==> config.mk <==
export PLATFORM = ihp-sg13g2
export DESIGN_NAME = prog_loader
export DESIGN_NICKNAME = d
export VERILOG_FILES = /design/src/rtl/prog_loader_pkg.sv /design/src/rtl/prog_loader_byte_packer.sv /design/src/rtl/prog_loader.sv
export SDC_FILE = /design/constraint.sdc
export NUM_CORES = 1
export LEC_CHECK = 0
export ABC_CLOCK_PERIOD_IN_PS = 1800
export BUFFER_PORTS_ARGS = -buffer_cell sg13g2_buf_2
export CAP_MARGIN = 20
export CORE_MARGIN = 18
export CORE_UTILIZATION = 55
export CTS_CLUSTER_DIAMETER = 100
export DETAILED_ROUTE_END_ITERATION = 7
export GPL_TIMING_DRIVEN = 0
export PLACE_DENSITY = 0.77
export SLEW_MARGIN = 40
export SYNTH_ARGS = -nofsm -noshare
export SYNTH_HDL_FRONTEND = slang
export SYNTH_SLANG_ARGS = --single-unit
==> constraint.sdc <==
create_clock -name clk -period 1.8 [get_ports clk]
set_input_delay 0.36 -clock clk [delete_from_list [all_inputs] [get_ports clk]]
set_output_delay 0.36 -clock clk [all_outputs]
set_load 0.05 [all_outputs]
==> src/rtl/prog_loader_pkg.sv <==
// Shared types and constants for the boot-time program loader.
package prog_loader_pkg;

  localparam int unsigned XLEN_WIDTH       = 32;
  localparam logic [7:0]  LOADER_SYNC_BYTE = 8'hA5;

  typedef enum logic [1:0] {
    ST_IDLE = 2'd0,
    ST_LEN  = 2'd1,
    ST_DATA = 2'd2,
    ST_DONE = 2'd3
  } loader_state_t;

endpackage

==> src/rtl/prog_loader_byte_packer.sv <==
// Assembles four bytes into a little-endian 32-bit word; the word and its
// strobe are presented combinationally in the cycle the 4th byte arrives.
module prog_loader_byte_packer
  import prog_loader_pkg::*;
(
  input  logic                  clk,
  input  logic                  reset,
  input  logic                  clear_i,
  input  logic                  byte_valid_i,
  input  logic [7:0]            byte_i,
  output logic [XLEN_WIDTH-1:0] word_c,
  output logic                  word_valid_c
);

  logic [23:0] shift_q, shift_d;
  logic [1:0]  cnt_q, cnt_d;

  always_comb begin
    shift_d      = shift_q;
    cnt_d        = cnt_q;
    word_c       = {byte_i, shift_q};
    word_valid_c = byte_valid_i && !clear_i && (cnt_q == 2'd3);
    if (clear_i) begin
      shift_d = '0;
      cnt_d   = '0;
    end else if (byte_valid_i) begin
      shift_d = {byte_i, shift_q[23:8]};
      cnt_d   = cnt_q + 2'd1;
    end
  end

  always_ff @(posedge clk) begin
    if (reset) begin
      shift_q <= '0;
      cnt_q   <= '0;
    end else begin
      shift_q <= shift_d;
      cnt_q   <= cnt_d;
    end
  end

endmodule

==> src/rtl/prog_loader.sv <==
// Boot loader: hunts for a sync byte, reads a word count, then writes
// little-endian words into program memory while holding the core stalled.
module prog_loader
  import prog_loader_pkg::*;
#(
  parameter int unsigned MAX_WORDS      = 256,
  parameter int unsigned BASE_ADDR      = 0,
  parameter logic [7:0]  SYNC_BYTE      = LOADER_SYNC_BYTE,
  parameter int unsigned TIMEOUT_CYCLES = 1000000
) (
  input  logic                  clk,
  input  logic                  reset,
  input  logic                  rx_valid,
  input  logic [7:0]            rx_data,
  output logic                  mem_we,
  output logic [XLEN_WIDTH-1:0] mem_waddr,
  output logic [XLEN_WIDTH-1:0] mem_wdata,
  output logic                  load_busy,
  output logic                  load_done,
  output logic                  load_err,
  output logic [8:0]            words_written
);

  localparam int unsigned IDX_W = 9;
  localparam int unsigned TMO_W = $clog2(TIMEOUT_CYCLES + 1);

  loader_state_t         state_q, state_d;
  logic                  we_q, we_d;
  logic [XLEN_WIDTH-1:0] waddr_q, waddr_d;
  logic [XLEN_WIDTH-1:0] wdata_q, wdata_d;
  logic                  busy_q, busy_d;
  logic                  done_q, done_d;
  logic                  err_q, err_d;
  logic [IDX_W-1:0]      words_q, words_d;
  logic [IDX_W-1:0]      idx_q, idx_d;
  logic [IDX_W-1:0]      count_q, count_d;
  logic [TMO_W-1:0]      tmo_q, tmo_d;

  logic                  in_frame_c;
  logic                  tmo_hit_c;
  logic [XLEN_WIDTH-1:0] word_c;
  logic                  word_valid_c;

  assign in_frame_c = (state_q == ST_LEN) || (state_q == ST_DATA);
  assign tmo_hit_c  = in_frame_c && !rx_valid && (tmo_q == TMO_W'(TIMEOUT_CYCLES - 1));

  // Packer is held clear outside LEN/DATA, which also discards partial words on abort.
  prog_loader_byte_packer u_packer (
    .clk          (clk),
    .reset        (reset),
    .clear_i      (!in_frame_c),
    .byte_valid_i (rx_valid),
    .byte_i       (rx_data),
    .word_c       (word_c),
    .word_valid_c (word_valid_c)
  );

  always_comb begin
    state_d = state_q;
    we_d    = 1'b0;
    waddr_d = waddr_q;
    wdata_d = wdata_q;
    busy_d  = busy_q;
    done_d  = 1'b0;
    err_d   = 1'b0;
    words_d = words_q;
    idx_d   = idx_q;
    count_d = count_q;
    tmo_d   = '0;

    if (in_frame_c && !rx_valid) begin
      tmo_d = tmo_q + TMO_W'(1);
    end

    case (state_q)
      ST_IDLE: begin
        busy_d = 1'b0;
        if (rx_valid && (rx_data == SYNC_BYTE)) begin
          state_d = ST_LEN;
          busy_d  = 1'b1;
          words_d = '0;
          idx_d   = '0;
        end
      end
      ST_LEN: begin
        if (tmo_hit_c) begin
          state_d = ST_IDLE;
          busy_d  = 1'b0;
          err_d   = 1'b1;
        end else if (word_valid_c) begin
          if (word_c == '0) begin
            state_d = ST_DONE;
            done_d  = 1'b1;
          end else if (word_c > XLEN_WIDTH'(MAX_WORDS)) begin
            state_d = ST_IDLE;
            busy_d  = 1'b0;
            err_d   = 1'b1;
          end else begin
            state_d = ST_DATA;
            count_d = word_c[IDX_W-1:0];
            idx_d   = '0;
          end
        end
      end
      ST_DATA: begin
        if (tmo_hit_c) begin
          state_d = ST_IDLE;
          busy_d  = 1'b0;
          err_d   = 1'b1;
        end else if (word_valid_c) begin
          we_d    = 1'b1;
          waddr_d = XLEN_WIDTH'(BASE_ADDR) + XLEN_WIDTH'({idx_q, 2'b00});
          wdata_d = word_c;
          idx_d   = idx_q + IDX_W'(1);
          words_d = words_q + IDX_W'(1);
          if (idx_q == count_q - IDX_W'(1)) begin
            state_d = ST_DONE;
            done_d  = 1'b1;
          end
        end
      end
      ST_DONE: begin
        state_d = ST_IDLE;
        busy_d  = 1'b0;
      end
      default: begin
        state_d = ST_IDLE;
        busy_d  = 1'b0;
      end
    endcase
  end

  always_ff @(posedge clk) begin
    if (reset) begin
      state_q <= ST_IDLE;
      we_q    <= 1'b0;
      waddr_q <= '0;
      wdata_q <= '0;
      busy_q  <= 1'b0;
      done_q  <= 1'b0;
      err_q   <= 1'b0;
      words_q <= '0;
      idx_q   <= '0;
      count_q <= '0;
      tmo_q   <= '0;
    end else begin
      state_q <= state_d;
      we_q    <= we_d;
      waddr_q <= waddr_d;
      wdata_q <= wdata_d;
      busy_q  <= busy_d;
      done_q  <= done_d;
      err_q   <= err_d;
      words_q <= words_d;
      idx_q   <= idx_d;
      count_q <= count_d;
      tmo_q   <= tmo_d;
    end
  end

  assign mem_we        = we_q;
  assign mem_waddr     = waddr_q;
  assign mem_wdata     = wdata_q;
  assign load_busy     = busy_q;
  assign load_done     = done_q;
  assign load_err      = err_q;
  assign words_written = words_q;

endmodule

==> ihp-sg13g2_excerpts/config.mk <==
# From ihp-sg13g2/config.mk (excerpt)
# The design's config.mk overrides what is set with ?=.
export DONT_USE_CELLS += \
sg13g2_lgcp_1 \
sg13g2_sighold \
sg13g2_slgcp_1 \
sg13g2_dfrbp_2
export CORE_MARGIN ?= 17.5
export PLACE_DENSITY ?= 0.65
export MIN_ROUTING_LAYER    ?= Metal2
export MAX_ROUTING_LAYER    ?= Metal5
==> ihp-sg13g2_excerpts/tech.lef <==
# From ihp-sg13g2/lef/sg13g2_tech.lef (excerpt)
LAYER Metal2
  TYPE ROUTING ;
  DIRECTION VERTICAL ;
  PITCH 0.48 ;
  WIDTH 0.20 ;
END Metal2
LAYER Metal3
  TYPE ROUTING ;
  DIRECTION HORIZONTAL ;
  PITCH 0.42 ;
  WIDTH 0.20 ;
END Metal3
LAYER Metal4
  TYPE ROUTING ;
  DIRECTION VERTICAL ;
  PITCH 0.48 ;
  WIDTH 0.20 ;
END Metal4
LAYER Metal5
  TYPE ROUTING ;
  DIRECTION HORIZONTAL ;
  PITCH 0.42 ;
  WIDTH 0.20 ;
END Metal5
# From ihp-sg13g2/lef/sg13g2_stdcell.lef (excerpt)
SITE CoreSite
  CLASS CORE ;
  SIZE 0.48 BY 3.78 ;
END CoreSite
==> ihp-sg13g2_excerpts/setRC.tcl <==
# From ihp-sg13g2/setRC.tcl (excerpt)
# kohm/um and pF/um, for estimates until the routed wires are extracted.
set_layer_rc -layer Metal2 -resistance 2.53519E-03 -capacitance 1.69121E-04
set_layer_rc -layer Metal3 -resistance 1.54329E-03 -capacitance 1.82832E-04
set_layer_rc -layer Metal4 -resistance 6.31424E-04 -capacitance 1.66454E-04
set_layer_rc -layer Metal5 -resistance 6.84051E-04 -capacitance 8.57431E-05
set_wire_rc -signal -resistance 2.07259E-03 -capacitance 1.73072E-04
set_wire_rc -clock -resistance 2.48603E-03 -capacitance 1.44812E-04
==> ihp-sg13g2_excerpts/cells.lib <==
/* Parts of the Liberty data used for synthesis and timing (excerpt, values as in the source).
   Cells: for some kinds of gate, the type with the most total area after synthesis of run 1. Some
   cells of the worst setup path after synthesis of run 1 are included. Some of that path's arcs
   have their delay table, in full. Further tables are examples, with their first few index points
   only. Everything else is left out. */
/* ihp-sg13g2/lib/sg13g2_stdcell_typ_1p20V_25C.lib */
library (sg13g2_stdcell_typ_1p20V_25C) {
  delay_model : table_lookup;
  capacitive_load_unit (1,pf);
  leakage_power_unit : "1pW";
  time_unit : "1ns";
  voltage_unit : "1V";
  input_threshold_pct_fall : 50;
  input_threshold_pct_rise : 50;
  nom_temperature : 25;
  nom_voltage : 1.2;
  output_threshold_pct_fall : 50;
  output_threshold_pct_rise : 50;
  slew_lower_threshold_pct_fall : 20;
  slew_lower_threshold_pct_rise : 20;
  slew_upper_threshold_pct_fall : 80;
  slew_upper_threshold_pct_rise : 80;
  operating_conditions (sg13g2_stdcell_typ_1p20V_25C) {
    process : 1;
    temperature : 25;
    voltage : 1.2;
  }
  power_lut_template (POWER_7x7ds1) {
    variable_1 : input_transition_time;
    variable_2 : total_output_net_capacitance;
  }
  lu_table_template (TIMING_DELAY_7x7ds1) {
    variable_1 : input_net_transition;
    variable_2 : total_output_net_capacitance;
  }
  power_lut_template (passive_POWER_7x1ds1) {
    variable_1 : input_transition_time;
  }
  cell (sg13g2_and3_1) {
    area : 12.7008;
    pin (X) {
      direction : "output";
      function : "(A*B*C)";
      max_capacitance : 0.3;
      timing () {
        related_pin : "A";
        timing_sense : positive_unate;
        timing_type : combinational;
        cell_rise (TIMING_DELAY_7x7ds1) {
          index_1 ("0.0186, 0.0966, 0.174, 0.3294, 0.6408, 1.263, 2.5074");
          index_2 ("0.001, 0.0234, 0.039, 0.0648, 0.108, 0.18, 0.3");
          values ( \
            "0.0899004, 0.165508, 0.209471, 0.281288, 0.400776, 0.599982, 0.93139", \
            "0.1217, 0.197818, 0.242069, 0.313883, 0.43344, 0.632438, 0.963896", \
            "0.144849, 0.222502, 0.266775, 0.338806, 0.458543, 0.657591, 0.989024", \
            "0.178454, 0.258423, 0.302779, 0.374426, 0.494357, 0.693771, 1.02473", \
            "0.226037, 0.313478, 0.357944, 0.429448, 0.548757, 0.747438, 1.07902", \
            "0.290366, 0.391842, 0.437284, 0.509197, 0.628273, 0.826591, 1.15729", \
            "0.379862, 0.503933, 0.553789, 0.627627, 0.746553, 0.945485, 1.27672" \
          );
        }
      }
    }
    pin (A) {
      direction : "input";
      capacitance : 0.00253572;
    }
    pin (B) {
      direction : "input";
      capacitance : 0.00251441;
    }
    pin (C) {
      direction : "input";
      capacitance : 0.00252248;
    }
  }
  cell (sg13g2_buf_8) {
    area : 23.5872;
    pin (X) {
      direction : "output";
      function : "A";
      max_capacitance : 2.4;
      timing () {
        related_pin : "A";
        timing_sense : positive_unate;
        timing_type : combinational;
        cell_rise (TIMING_DELAY_7x7ds1) {
          index_1 ("0.0186, 0.0966, 0.174, 0.3294, 0.6408, 1.263, 2.5074");
          index_2 ("0.001, 0.1872, 0.312, 0.5184, 0.864, 1.44, 2.4");
          values ( \
            "0.0558704, 0.128711, 0.172578, 0.244419, 0.365035, 0.565099, 0.898737", \
            "0.0936785, 0.167695, 0.211413, 0.283443, 0.403843, 0.604508, 0.938082", \
            "0.118276, 0.194256, 0.23788, 0.309986, 0.430223, 0.630608, 0.964049", \
            "0.153844, 0.234287, 0.277558, 0.348997, 0.468887, 0.668695, 1.00243", \
            "0.202884, 0.292883, 0.335451, 0.406911, 0.526009, 0.725633, 1.05896", \
            "0.269509, 0.377137, 0.419155, 0.489546, 0.608051, 0.806617, 1.13888", \
            "0.359444, 0.487487, 0.536873, 0.606497, 0.725066, 0.923544, 1.25452" \
          );
        }
      }
    }
    pin (A) {
      direction : "input";
      capacitance : 0.00856578;
    }
  }
  cell (sg13g2_dfrbpq_1) {
    area : 48.9888;
    cell_leakage_power : 510.516;
    pin (Q) {
      direction : "output";
      function : "IQ";
      max_capacitance : 0.3;
    }
    pin (CLK) {
      direction : "input";
      capacitance : 0.00276968;
      internal_power () {
        rise_power (passive_POWER_7x1ds1) {
          index_1 ("0.0186, 0.0966, 0.174");
          values ( \
            "0.0110468, 0.0106605, 0.0106869" \
          );
        }
      }
    }
    pin (D) {
      direction : "input";
      capacitance : 0.00141962;
    }
    pin (RESET_B) {
      direction : "input";
      capacitance : 0.00508666;
    }
    ff (IQ,IQN) {
      clear : "RESET_B'";
      clocked_on : "CLK";
      next_state : "D";
    }
  }
  cell (sg13g2_mux2_1) {
    area : 18.144;
    cell_leakage_power : 246.339;
    pin (X) {
      direction : "output";
      function : "(!S*A0)+(S*A1)";
      max_capacitance : 0.3;
      internal_power () {
        related_pin : "S";
        rise_power (POWER_7x7ds1) {
          index_1 ("0.0186, 0.0966");
          index_2 ("0.001, 0.0234");
          values ( \
            "0.00907677, 0.00945737", \
            "0.00898543, 0.00934673" \
          );
        }
      }
    }
    pin (A0) {
      direction : "input";
      capacitance : 0.00278055;
    }
    pin (A1) {
      direction : "input";
      capacitance : 0.00288461;
    }
    pin (S) {
      direction : "input";
      capacitance : 0.00505031;
    }
  }
  cell (sg13g2_nand2_1) {
    area : 7.2576;
    pin (Y) {
      direction : "output";
      function : "!(A*B)";
      max_capacitance : 0.3;
      timing () {
        related_pin : "A";
        timing_sense : negative_unate;
        timing_type : combinational;
        cell_fall (TIMING_DELAY_7x7ds1) {
          index_1 ("0.0186, 0.0966, 0.174, 0.3294, 0.6408, 1.263, 2.5074");
          index_2 ("0.001, 0.0234, 0.039, 0.0648, 0.108, 0.18, 0.3");
          values ( \
            "0.0301493, 0.124142, 0.187883, 0.29313, 0.469409, 0.762919, 1.25192", \
            "0.0529312, 0.165599, 0.230177, 0.335584, 0.511926, 0.805905, 1.2946", \
            "0.0657727, 0.201198, 0.27019, 0.377409, 0.55381, 0.84744, 1.33675", \
            "0.083334, 0.257155, 0.338092, 0.455491, 0.636576, 0.930417, 1.41947", \
            "0.108238, 0.339725, 0.442995, 0.58445, 0.789091, 1.09727, 1.58804", \
            "0.142924, 0.458353, 0.594399, 0.778627, 1.03151, 1.38982, 1.91688", \
            "0.191579, 0.617376, 0.80621, 1.05328, 1.38733, 1.84044, 2.47157" \
          );
        }
      }
    }
    pin (A) {
      direction : "input";
      capacitance : 0.00288593;
    }
    pin (B) {
      direction : "input";
      capacitance : 0.00297812;
    }
  }
  cell (sg13g2_nor2b_1) {
    area : 9.072;
    cell_leakage_power : 130.258;
    pin (Y) {
      direction : "output";
      function : "!(A+!B_N)";
      max_capacitance : 0.3;
    }
    pin (A) {
      direction : "input";
      capacitance : 0.00292348;
    }
    pin (B_N) {
      direction : "input";
      capacitance : 0.00226593;
    }
  }
}
# Word level (Yosys, flattened, before mapping)
# Cells that the tools add are included.
dict set report totals {
  reg_bits 120
  input_bits 11
  out_inout_bits 77
  elab_cells 106
}
dict set report classes {
  n_addsub 5
  n_lt_le_gt_ge 1
  eq_ne 20
  muxes 41
  n_bitwise 6
  reduce_logical 20
}
# operator n
set ops {}
lappend ops {{$mux 9} 9}
lappend ops {{$gt 32x9->1 const B} 1}
lappend ops {{$logic_not 32->1} 1}
lappend ops {{$pmux 9 s3} 1}
lappend ops {{$add 20x1->20 const B} 1}
lappend ops {{$eq 20x20->1 const B} 1}
lappend ops {{$add 9x1->9 const B} 2}
lappend ops {{$mux 1} 18}
lappend ops {{$pmux 9 s2} 1}
lappend ops {{$mux 2} 8}
lappend ops {{$ne 2x2->1 const B} 6}
lappend ops {{$ne 3x2->1 const B} 4}
lappend ops {{$reduce_and 4->1} 3}
lappend ops {{$eq 9x9->1} 1}
lappend ops {{$sub 9x1->9 const B} 1}
lappend ops {{$eq 8x8->1 const B} 1}
lappend ops {{$pmux 2 s4} 1}
lappend ops {{$reduce_and 8->1} 1}
lappend ops {{$eq 2x2->1 const B} 3}
lappend ops {{$not 1->1} 6}
lappend ops {{$logic_and 1x1->1} 5}
lappend ops {{$reduce_and 5->1} 1}
lappend ops {{$ne 2x1->1 const B} 2}
lappend ops {{$pmux 1 s2} 2}
lappend ops {{other kinds (12)} 13}

# Logic depth before layout (Yosys ltp)
# Gate-level depths: netlist of run 1.
dict set report logic_depth {
  depth_word 7
  depth_mapped 10
  ltp_nobuf 6
}

# By module
# Synthesis of run 1 repeated with hierarchy kept, for this count alone.
dict set report hier_totals {
  cells_unflattened 668
  area_unflattened_um2 11298.2
}
# mod instances cells_each area_per_inst_um2 seq_area_each_um2
set modules_own_cells {}
lappend modules_own_cells {prog_loader 1 544 8910.5 4604.9}
lappend modules_own_cells {prog_loader_byte_packer 1 124 2387.8 1273.7}

# Worst setup path before layout of run 1
# OpenSTA, ideal clock, no wires.
dict set report synth_timing {
  kind {input port to flip-flop}
  startpoint {in rx_data[1]}
  endpoint {reg wdata_q[8] (netlist: mem_wdata[8])}
  setup_ns 0.122
  arrival_ns 1.462
  required_ns 1.678
  slack_ns 0.217
  path_stages 7
  path_buffers 1
  cell_sequence {nor4_2 -> and3_1 -> nand2b_1 -> nand2_1 -> nor3_2 -> buf_8 -> mux2_1}
}
# element line
set synth_rtl {}
lappend synth_rtl {{start, declared} prog_loader.sv:14} ;# input logic [7:0] rx_data,
lappend synth_rtl {{end signal, assigned} prog_loader.sv:150} ;# wdata_q <= wdata_d;
lappend synth_rtl {{end, declared} prog_loader.sv:30} ;# logic [XLEN_WIDTH-1:0] wdata_q, wdata_d;

# Use of the excerpt's cells after synthesis of run 1
# cell_type n area_um2
set synth_cells_by_type {}
lappend synth_cells_by_type {dfrbpq_1 120 5878.7}
lappend synth_cells_by_type {mux2_1 46 834.6}
lappend synth_cells_by_type {nor2b_1 89 807.4}
lappend synth_cells_by_type {nand2_1 19 137.9}
lappend synth_cells_by_type {buf_8 4 94.3}
lappend synth_cells_by_type {and3_1 7 88.9}
lappend synth_cells_by_type {{other types (27)} 388 3686.9}
lappend synth_cells_by_type {total 673 11528.7}

# Cell delays on the worst setup path before layout of run 1
# OpenSTA, ideal clock, no wires.
dict set report synth_path_start {
  kind {input port to flip-flop}
  port_arrival_ns 0.3600
}
# cell_type pins edge_in_out in_slew_ns load_cap_pF cell_delay_ns out_arrival_ns
set synth_path_arcs {}
lappend synth_path_arcs {nor4_2 {A to Y} {fall to rise} 0.0000 0.0085 0.1504 0.5104}
lappend synth_path_arcs {and3_1 {A to X} {rise to rise} 0.1326 0.0054 0.1474 0.6578}
lappend synth_path_arcs {nand2b_1 {A_N to Y} {rise to rise} 0.0437 0.0084 0.0845 0.7423}
lappend synth_path_arcs {nand2_1 {A to Y} {rise to fall} 0.0527 0.0234 0.1422 0.8845}
lappend synth_path_arcs {nor3_2 {B to Y} {fall to rise} 0.1427 0.0363 0.2646 1.1492}
lappend synth_path_arcs {buf_8 {A to X} {rise to rise} 0.2629 0.0510 0.1597 1.3088}
lappend synth_path_arcs {mux2_1 {S to X} {rise to fall} 0.0485 0.0014 0.1527 1.4615}
dict set report synth_path_end {
  arrival_ns 1.4615
  required_ns 1.6782
  slack_ns 0.2167
}

==> results of run 1 <==
## per-layer routing
metal	up-vias	global-route usage, %	share of wire [%]
Metal4	0	0.109	3.4
Metal5	-	0	0
Metal2	2429	25.8	56
Metal3	150	13.4	41
Metal1	2796	-	-
## final timing paths
check                      startpoint  depth (start not counted)              endpoint
hold reg to reg              tmo_q[0]                          1              tmo_q[0]
setup / recovery  u_packer.shift_q[1]                          9          mem_waddr[9]
setup reg to reg  u_packer.shift_q[1]                          9          mem_waddr[9]
hold / removal             rx_data[1]                          3  u_packer.shift_q[17]
## state kept, by name, indices dropped and copies added, names as in the netlist
name and count:
mem_wdata 32, u_packer.shift_q 24, tmo_q 20, count_q 9
idx_q 9, mem_waddr 9, words_written 9, state_q 2
u_packer.cnt_q 2, load_busy 1, load_done 1, load_err 1
mem_we 1
## Yosys cell counts, drive strengths merged
| cell type | number | share of area [%] |
|---|---|---|
| nor2 | 73 | 4.7 |
| nand3 | 20 | 1.6 |
| and2 | 30 | 2.4 |
| or3 | 1 | 0.11 |
| buf | 72 | 5.2 |
| nand2 | 19 | 1.2 |
| a21o | 11 | 1.2 |
| tiehi | 1 | 0.063 |
| and3 | 7 | 0.77 |
| mux2 | 46 | 7.2 |
| nor3 | 17 | 1.4 |
| xor2 | 21 | 2.6 |
| tielo | 1 | 0.063 |
| o21ai | 13 | 1.0 |
| nand2b | 15 | 1.2 |
| and4 | 7 | 0.88 |
| nor4 | 21 | 2.5 |
| a221oi | 2 | 0.25 |
| a21oi | 36 | 2.9 |
| or2 | 3 | 0.24 |
| inv | 11 | 0.52 |
| nor2b | 89 | 7.0 |
| nand4 | 19 | 1.8 |
| dfrbpq | 120 | 51 |
| nand3b | 3 | 0.33 |
| xnor2 | 15 | 1.9 |
## cell families after synthesis
group                  after synthesis  share of synthesized area (%)
AND/OR/NAND/NOR                    324                           26.0
flip-flops                         120                           51.0
buffers and inverters               83                           5.76
AO/OA/AOI/OAI                       62                           5.37
multiplexers                        46                           7.24
XOR/XNOR                            36                           4.53
other                                2                          0.126
## critical path, stage by stage (launching register included)
cell      delay, ns
dfrbpq_1       0.22
nor4_2         0.24
a21o_1         0.18
and4_1         0.19
a21oi_2        0.09
buf_1          0.14
buf_1          0.11
buf_2          0.12
nor4_1         0.18
a21o_1         0.11
## through the flow
step / hold WS [ns] / cells
after detailed placement: 0.317 / 911
after CTS: 0.200 / 971
after global routing: 0.206 / 979
final: 0.207 / 979
after global placement: 0.304 / 877
after floorplan: 0.281 / 814
## power by group through the flow
stage,Clock (mW),Sequential (mW),Combinational [mW]
final,3.67,3.61,0.178
after floorplan,0,3.64,0.127
after CTS,3.70,3.61,0.168
after global routing,3.84,3.61,0.196
after detailed placement,0,3.64,0.167
after global placement,0,3.64,0.155
## what timing repair did
| action | CTS | global route |
|---|---|---|
| gates resized for setup | 3 | 10 |
| setup buffers | 3 | 8 |
| endpoints found under the setup margin | 30 | 56 |
| pin swaps | 1 | 6 |
## final cells by class
cell class,instances,share of cell area (%)
Clock inverter,8,0.289
Multi-Input combinational cell,468,33.2
Buffer,72,4.01
Tie cell,143,6.89
Inverter,11,0.397
Timing Repair Buffer,108,6.23
Clock buffer,49,9.98
Sequential cell,120,39.0
==> results.cfg, run 1 <==
[status]
status = finished, violations left
violations = max-fanout violations

[route]
dr.pass1.iters = 5
antenna_left = 0
via_count = 5375
vias_per_cell = 5.49
metal2_length_um = 12800
metal4_wirelength_um = 790
route.detailed.drc = 0
drt_iter0_markers = 344
metal3_length_um = 9340
routed_wl_um = 23000
wl_per_cell_um = 23.4

[logic_synthesis]
synth_area_um2 = 11500
ys_seq_elements = 120
yosys_warnings = 1
seq_area_frac_synth_pct = 51.0
synth_cell_types = 33
syn-mean-instance-area_um2 = 17.1
synthCells = 673

[critical_path]
reg2reg_slack_ns = 0.09
worstPathArrival_ns = 1.96
critPathCaptureType = flop
cp_max_fo = 8
cp-start-kind = flop
path_class = reg -> reg
required_ns = 2.05

[floorplan]
dieArea_um2 = 32700
start_util_pct = 55.6
die_w_um = 181
coreArea_um2 = 20800
rows = 38
boundaryPins = 88
well_tap_count = 0
die_h_um = 181

[sta]
clock.fmax_ghz = 0.584
finClkSkew_ns = 0.00876
rsz0062_at_grt = false
maxSlewHeadroom_pct = 86.8
hold_viol = 0
period_needed_ns = 1.71
drv_fanout = 1
finalMaxSlewViolations = 0
tightest_slew_ns = 0.332
setup_tns_ns = 0
setup-violations-final = 0
setup_slack_ns = 0.0875
min_period_over_period_pct = 95.1

[cts]
cts_buffers = 49
h-tree-depth = 5
clk_latency_ns = 0.37
cts_sinks = 120
cts-root-buf = buf_8
clk_path_buf_depth = 3
cts_tree = built
ctsHoldBuffers = 0
path_clk_slew_ns = 0.02

[power]
power.share.clock_pct = 49.2
ir_worst_vdd_mv = 15.1
p_total_mw = 7.47
power_density_nw_per_um2 = 496
switching_share_pct = 15.7
seqPwrFrac_pct = 48.4
p_leak_nw = 457
switchingPower_mw = 1.17
power_frac_comb_pct = 2.4
p_int_mw = 6.29

[global_routing]
grt_usage_pct = 9.44
antenna_found_initial = 0
gr-total-overflow = 0
grt_pass1_wl_um = 36000
grt_max_degree = 17
grt_pass1_vias = 5385

[place]
portBuffers = 63
placed_area_um2 = 13400
place_congestion = 0.510
detailed_place_hpwl_um = 17200
pre_cts_ws_ns = -0.512

[finish]
syn_to_final_growth_pct = 30.7
drive_gt1_share_pct = 14.9
postLayoutCoreUtil_pct = 72.6
mostFrequentLayoutCell = tiehi
layout_common_cells = tiehi, dfrbpq_1, buf_1
seq_area_um2 = 5880
final_area_um2 = 15100
multi_input_area_um2 = 5000
fin_nets = 984
nFillCells = 927
num_antenna_cells = 0

[run]
drv_cap = 0

[hold_path]
hold_class = in -> reg
(Power assumes the default switching activity.)
==> inputs of run 2 (changes only) <==
ABC_AREA = 1   (was unset)
PLACE_DENSITY = 0.78   (was 0.77)
==> results.cfg, run 2 <==
[finish]
syn_to_final_growth_pct = 29.7
mostFrequentLayoutCell = tiehi
layout_common_cells = tiehi, dfrbpq_1, a21oi_1
num_antenna_cells = 0
nFillCells = 881
largest_register_ffs = 32
final_area_um2 = 13600
drive_gt1_share_pct = 17.1
fin_nets = 1009

[sta]
tightest_slew_ns = 0.233
finalMaxSlewViolations = 0
clock.fmax_ghz = 0.558
period_needed_ns = 1.79
setup-violations-final = 0
drv_fanout = 1
hold_viol = 0
finClkSkew_ns = 0.00969
min_period_over_period_pct = 99.6
rsz0062_at_grt = true
maxSlewHeadroom_pct = 90.7
setup_tns_ns = 0

[floorplan]
boundaryPins = 88
coreArea_um2 = 18700
die_h_um = 174
well_tap_count = 0
rows = 36
dieArea_um2 = 30300
start_util_pct = 56.0
die_w_um = 174

[hold_path]
hold_path.startpoint = rx_data[1]
hold_depth = 3
hold_class = in -> reg
worstHoldEndpoint = u_packer.shift_q[17]

[critical_path]
reg2reg_slack_ns = 0.007
cp_slowest_cell = dfrbpq_2
r2r_cells = 12
critPathCaptureType = flop
critPathMostFrequentCell = nor3_2
r2r-end = tmo_q[19]
required_ns = 2.11
cp-start-kind = flop
worstPathArrival_ns = 2.10
path_class = reg -> reg
crit_chain = nand2_2 -> nor3_2 -> nand4_1 -> buf_2 -> nor3_2 -> nand4_1 -> nor3_2 -> nand3_1 -> nor3_2 -> nand2_2 -> nand2b_2 -> nor2b_2
cp_slowest_stage_delay_ns = 0.19
cp_max_fo = 4
r2r-start = tmo_q[1]

[route]
vias_per_cell = 5.29
route.detailed.drc = 0
routed_wl_um = 22600
wl_per_cell_um = 22.5
antenna_left = 0
via_count = 5311
dr.pass1.iters = 5
drt_iter0_markers = 291

[logic_synthesis]
synth_cell_types = 27
synthTopCellsByArea = dfrbpq_1, a21oi_1, nand2_1
synth.top_cells.by_count = dfrbpq_1, a21oi_1, inv_1, nand2_1, nor2_1
syn-mean-instance-area_um2 = 15.2
yosys_warnings = 1
ys.flop_type = dfrbpq_1
seq_area_frac_synth_pct = 56.0
yosysTopAreaCellShare_pct = 56.0
synth.largest_area_cell = dfrbpq_1
ys_seq_elements = 120
synth_area_um2 = 10500
yosysMostFrequentCell = dfrbpq_1
synthCells = 689

[cts]
h-tree-depth = 5
clk_path_buf_depth = 3
cts_sinks = 120
cts_buffers = 49
path_clk_slew_ns = 0.04
clk_latency_ns = 0.43
cts_tree = built
cts-root-buf = buf_4

[global_routing]
grt_pass1_vias = 5198
antenna_found_initial = 0
grt_max_degree = 17
grt_usage_pct = 9.86
grt_pass1_wl_um = 34600
gr-total-overflow = 0

[place]
place_congestion = 0.539
placed_area_um2 = 12300
portBuffers = 63
detailed_place_hpwl_um = 16900

[power]
power_density_nw_per_um2 = 441
ir_worst_vdd_mv = 6.40
p_leak_nw = 388

[status]
status = finished, violations left
violations = max-fanout violations

[run]
drv_cap = 0
==> run 2: changes by cell type in the layout (fill, tap and decap cells not counted), sizes merged, moves of 26 or more <==
cell	before	now
a21oi	36	100
and2	30	4
inv	19	102
mux2	46	0
nand2	19	88
nor2b	89	3
o21ai	13	59
==> run 2: final cells by class <==
| cell class | instances | area (um2) | area share (%) |
|---|---|---|---|
| tie | 143 | 1040 | 7.62 |
| clock buffer | 49 | 856 | 6.29 |
| sequential | 120 | 5890 | 43.3 |
| inverter | 94 | 546 | 4.01 |
| timing repair buffer | 119 | 1080 | 7.94 |
| multi-input combinational | 419 | 3760 | 27.6 |
| clock inverter | 8 | 43.5 | 0.320 |
| buffer | 52 | 394 | 2.89 |
==> run 2: power by group <==
group / internal [mW] / switching, mW
Clock: 1.33 / 0.807
Sequential: 3.62 / 0.00676
Combinational: 0.0520 / 0.180
==> run 2: worst max path at each step <==
stage | start | to | slack, ns | cells after the start
final | tmo_q[1] | tmo_q[19] | 0.007 | 12
after global routing | tmo_q[1] | tmo_q[19] | -0.17 | 12
after CTS | count_q[0] | state_q[0] | 0.002 | 12
after detailed placement | rx_data[6] | count_q[7] | -0.44 | 14
after global placement | rx_data[6] | count_q[7] | -0.22 | 12
after floorplan | tmo_q[2] | tmo_q[19] | 0.20 | 11
==> run 2: timing repair <==
item,4_1_cts,5_1_grt
endpoints found under the setup margin,70,71
hold endpoints to repair,0,0
gates resized for setup,17,42
hold buffers,0,0
pin swaps,6,24
setup buffers,11,17
==> run 2: routing by layer <==
| metal | share of wire (%) | up-vias | wire, um | GRT usage [%] |
|---|---|---|---|---|
| Metal4 | 3.0 | 9 | 678 | 0.0595 |
| Metal3 | 41 | 132 | 9330 | 15.1 |
| Metal2 | 55 | 2372 | 12500 | 25.5 |
| Metal1 | - | 2798 | - | - |
| Metal5 | 0.35 | - | 80 | 0 |
==> run 2: logic make-up after synthesis <==
group                     share of synthesized area (%)
xor gates and xnor gates                           1.80
DFF                                                56.0
buffers and inverters                              8.77
and+or+nand+nor                                    19.5
AOI/OAI and AO/OA                                  13.7
other                                             0.138
==> run 2: through the flow <==
stage	hold WS, ns	worst slack [ns]	util (%)	instances	total power, mW
final	0.124	0.00655	72.6	1004	6.00
after global routing	0.0848	-0.165	72.6	1004	6.17
after CTS	0.0949	0.00208	71.2	991	5.99
after detailed placement	0.275	-0.442	65.6	923	3.87
after global placement	0.272	-0.223	64.5	893	3.86
after floorplan	0.259	0.203	-	830	3.82
==> run 2: worst max-delay path, delay by kind of cell, from the launching register on <==
family / cells / cell delay, ns
flops: 1 / 0.19
simple gates: 11 / 1.36
buf+inv: 1 / 0.11
==> inputs of run 3 (changes only) <==
ABC_CLOCK_PERIOD_IN_PS = 1760   (was 1800)
clock period = 1.76 ns   (was 1.8 ns; I/O delays follow)
==> results.cfg, run 3 (synthesized netlist as in run 2, its figures left out) <==
[global_routing]
gr-total-overflow = 0
grt_pass1_vias = 5240
antenna_found_initial = 0
grt_usage_pct = 9.97
grt_pass1_wl_um = 34900
grt_max_degree = 17

[route]
drt_iter0_markers = 332
wl_per_cell_um = 22.8
metal4_wirelength_um = 858
routed_wl_um = 23300
route.detailed.drc = 0
metal3_length_um = 9570
topRoutingLayerUsed = Metal5
metal2_length_um = 12800
via_count = 5414
vias_per_cell = 5.31
antenna_left = 0
dr.pass1.iters = 5

[finish]
seq_area_um2 = 5890
drive_gt1_share_pct = 18.2
multi_input_area_um2 = 3800
largest_register_ffs = 32
layout_common_cells = tiehi, dfrbpq_1, buf_1, a21oi_1, inv_1
nFillCells = 855
syn_to_final_growth_pct = 32.0
num_antenna_cells = 0
mostFrequentLayoutCell = tiehi
fin_nets = 1025

[floorplan]
start_util_pct = 56.0
die_h_um = 174
die_w_um = 174
rows = 36
well_tap_count = 0
dieArea_um2 = 30300
coreArea_um2 = 18700
boundaryPins = 88

[sta]
drv_fanout = 1
finClkSkew_ns = 0.00621
period_needed_ns = 1.73
tightest_slew_ns = 0.248
clock.fmax_ghz = 0.577
hold_viol = 0
finalMaxSlewViolations = 0
min_period_over_period_pct = 98.4
rsz0062_at_grt = true
setup-violations-final = 0
setup_tns_ns = 0
maxSlewHeadroom_pct = 90.1

[critical_path]
required_ns = 2.06
critPathCaptureType = flop
critPathMostFrequentCell = nor3_2
crit_buf_inv = 3
cp_max_fo = 4
crit_chain = nand2_2 -> nor3_2 -> nand4_1 -> buf_2 -> nor3_2 -> nand4_1 -> buf_1 -> nor3_2 -> nand3_1 -> nor3_2 -> buf_1 -> o21ai_1 -> nor2b_1
worstPathArrival_ns = 2.03
cp_top_family = simple AND/OR/NAND/NOR gates
cp_slowest_cell = dfrbpq_2
path_class = reg -> reg
cp-start-kind = flop
cp_slowest_stage_delay_ns = 0.20

[place]
place_congestion = 0.539
portBuffers = 63
detailed_place_hpwl_um = 16900

[hold_path]
hold_class = in -> reg

[run]
drv_cap = 0

[cts]
cts_sinks = 120
ctsHoldBuffers = 0
cts_tree = built
cts-root-buf = buf_4
cts_buffers = 49
clk_path_buf_depth = 3
h-tree-depth = 5
clk_latency_ns = 0.43
path_clk_slew_ns = 0.04

[power]
p_total_mw = 6.14
ir_worst_vdd_mv = 4.39
power_density_nw_per_um2 = 443
p_leak_nw = 380

[status]
status = finished, violations left
violations = max-fanout violations
==> run 3: cell types whose count changed in the layout (fill, tap and decap cells not counted), moves of 3 or more <==
cell,delta
buf_2,-3
nor2_2,+3
nand2_1,-4
nor2_1,-3
buf_8,+4
nand2_2,+4
buf_1,+13
==> run 3: worst paths after layout <==
kind / cells past startpoint / from / slack (ns) / end
worst min register to register: 2 / idx_q[6] / 0.29 / idx_q[6]
worst max register to register: 13 / tmo_q[1] / 0.03 / tmo_q[18]
worst max-delay path: 13 / tmo_q[1] / 0.03 / tmo_q[18]
worst min-delay path: 3 / rx_data[1] / 0.12 / u_packer.shift_q[17]
==> run 3: metal layers <==
| metal | GRT usage (%) | vias up |
|---|---|---|
| Metal1 | - | 2832 |
| Metal2 | 26.2 | 2427 |
| Metal3 | 15.0 | 153 |
| Metal4 | 0 | 2 |
| Metal5 | 0 | - |
==> run 3: metrics by stage <==
| step | utilization, % | hold slack, ns | setup WS (ns) | std cells | cell area [um2] |
|---|---|---|---|---|---|
| finish | 73.9 | 0.116 | 0.0280 | 1020 | 13800 |
| global route | 73.9 | 0.0738 | -0.107 | 1020 | 13800 |
| CTS | 71.6 | 0.0869 | -0.0309 | 998 | 13400 |
| detailed placement | 65.6 | 0.275 | -0.474 | 923 | 12300 |
| global placement | 64.5 | 0.272 | -0.255 | 893 | 12100 |
| floorplan | - | 0.259 | 0.163 | 830 | 11500 |
==> run 3: worst reg2reg max path: cells and delay by family (launching register included) <==
kind / cells / stage delay (ns)
AOI/OAI and AO/OA: 1 / 0.07
and+or+nand+nor: 9 / 1.01
DFF: 1 / 0.20
buffers and inverters: 3 / 0.34
==> run 3: report_power, final <==
part	internal [mW]	switching, mW
Clock	1.36	0.825
Sequential	3.70	0.00719
Combinational	0.0559	0.185
==> run 3: final cells by class <==
| type | count | area share, % |
|---|---|---|
| inverter | 94 | 4.00 |
| clock buffer | 49 | 6.18 |
| tie | 143 | 7.49 |
| clock inverter | 8 | 0.314 |
| multi-input combinational | 419 | 27.4 |
| buffer | 50 | 2.82 |
| timing repair buffer | 137 | 9.21 |
| sequential | 120 | 42.5 |
==> run 3: repair_timing <==
item / 4_1_cts / 5_1_grt
pin swaps: 8 / 27
setup buffers: 18 / 30
setup endpoints to repair: 72 / 75
gates resized for setup: 19 / 62
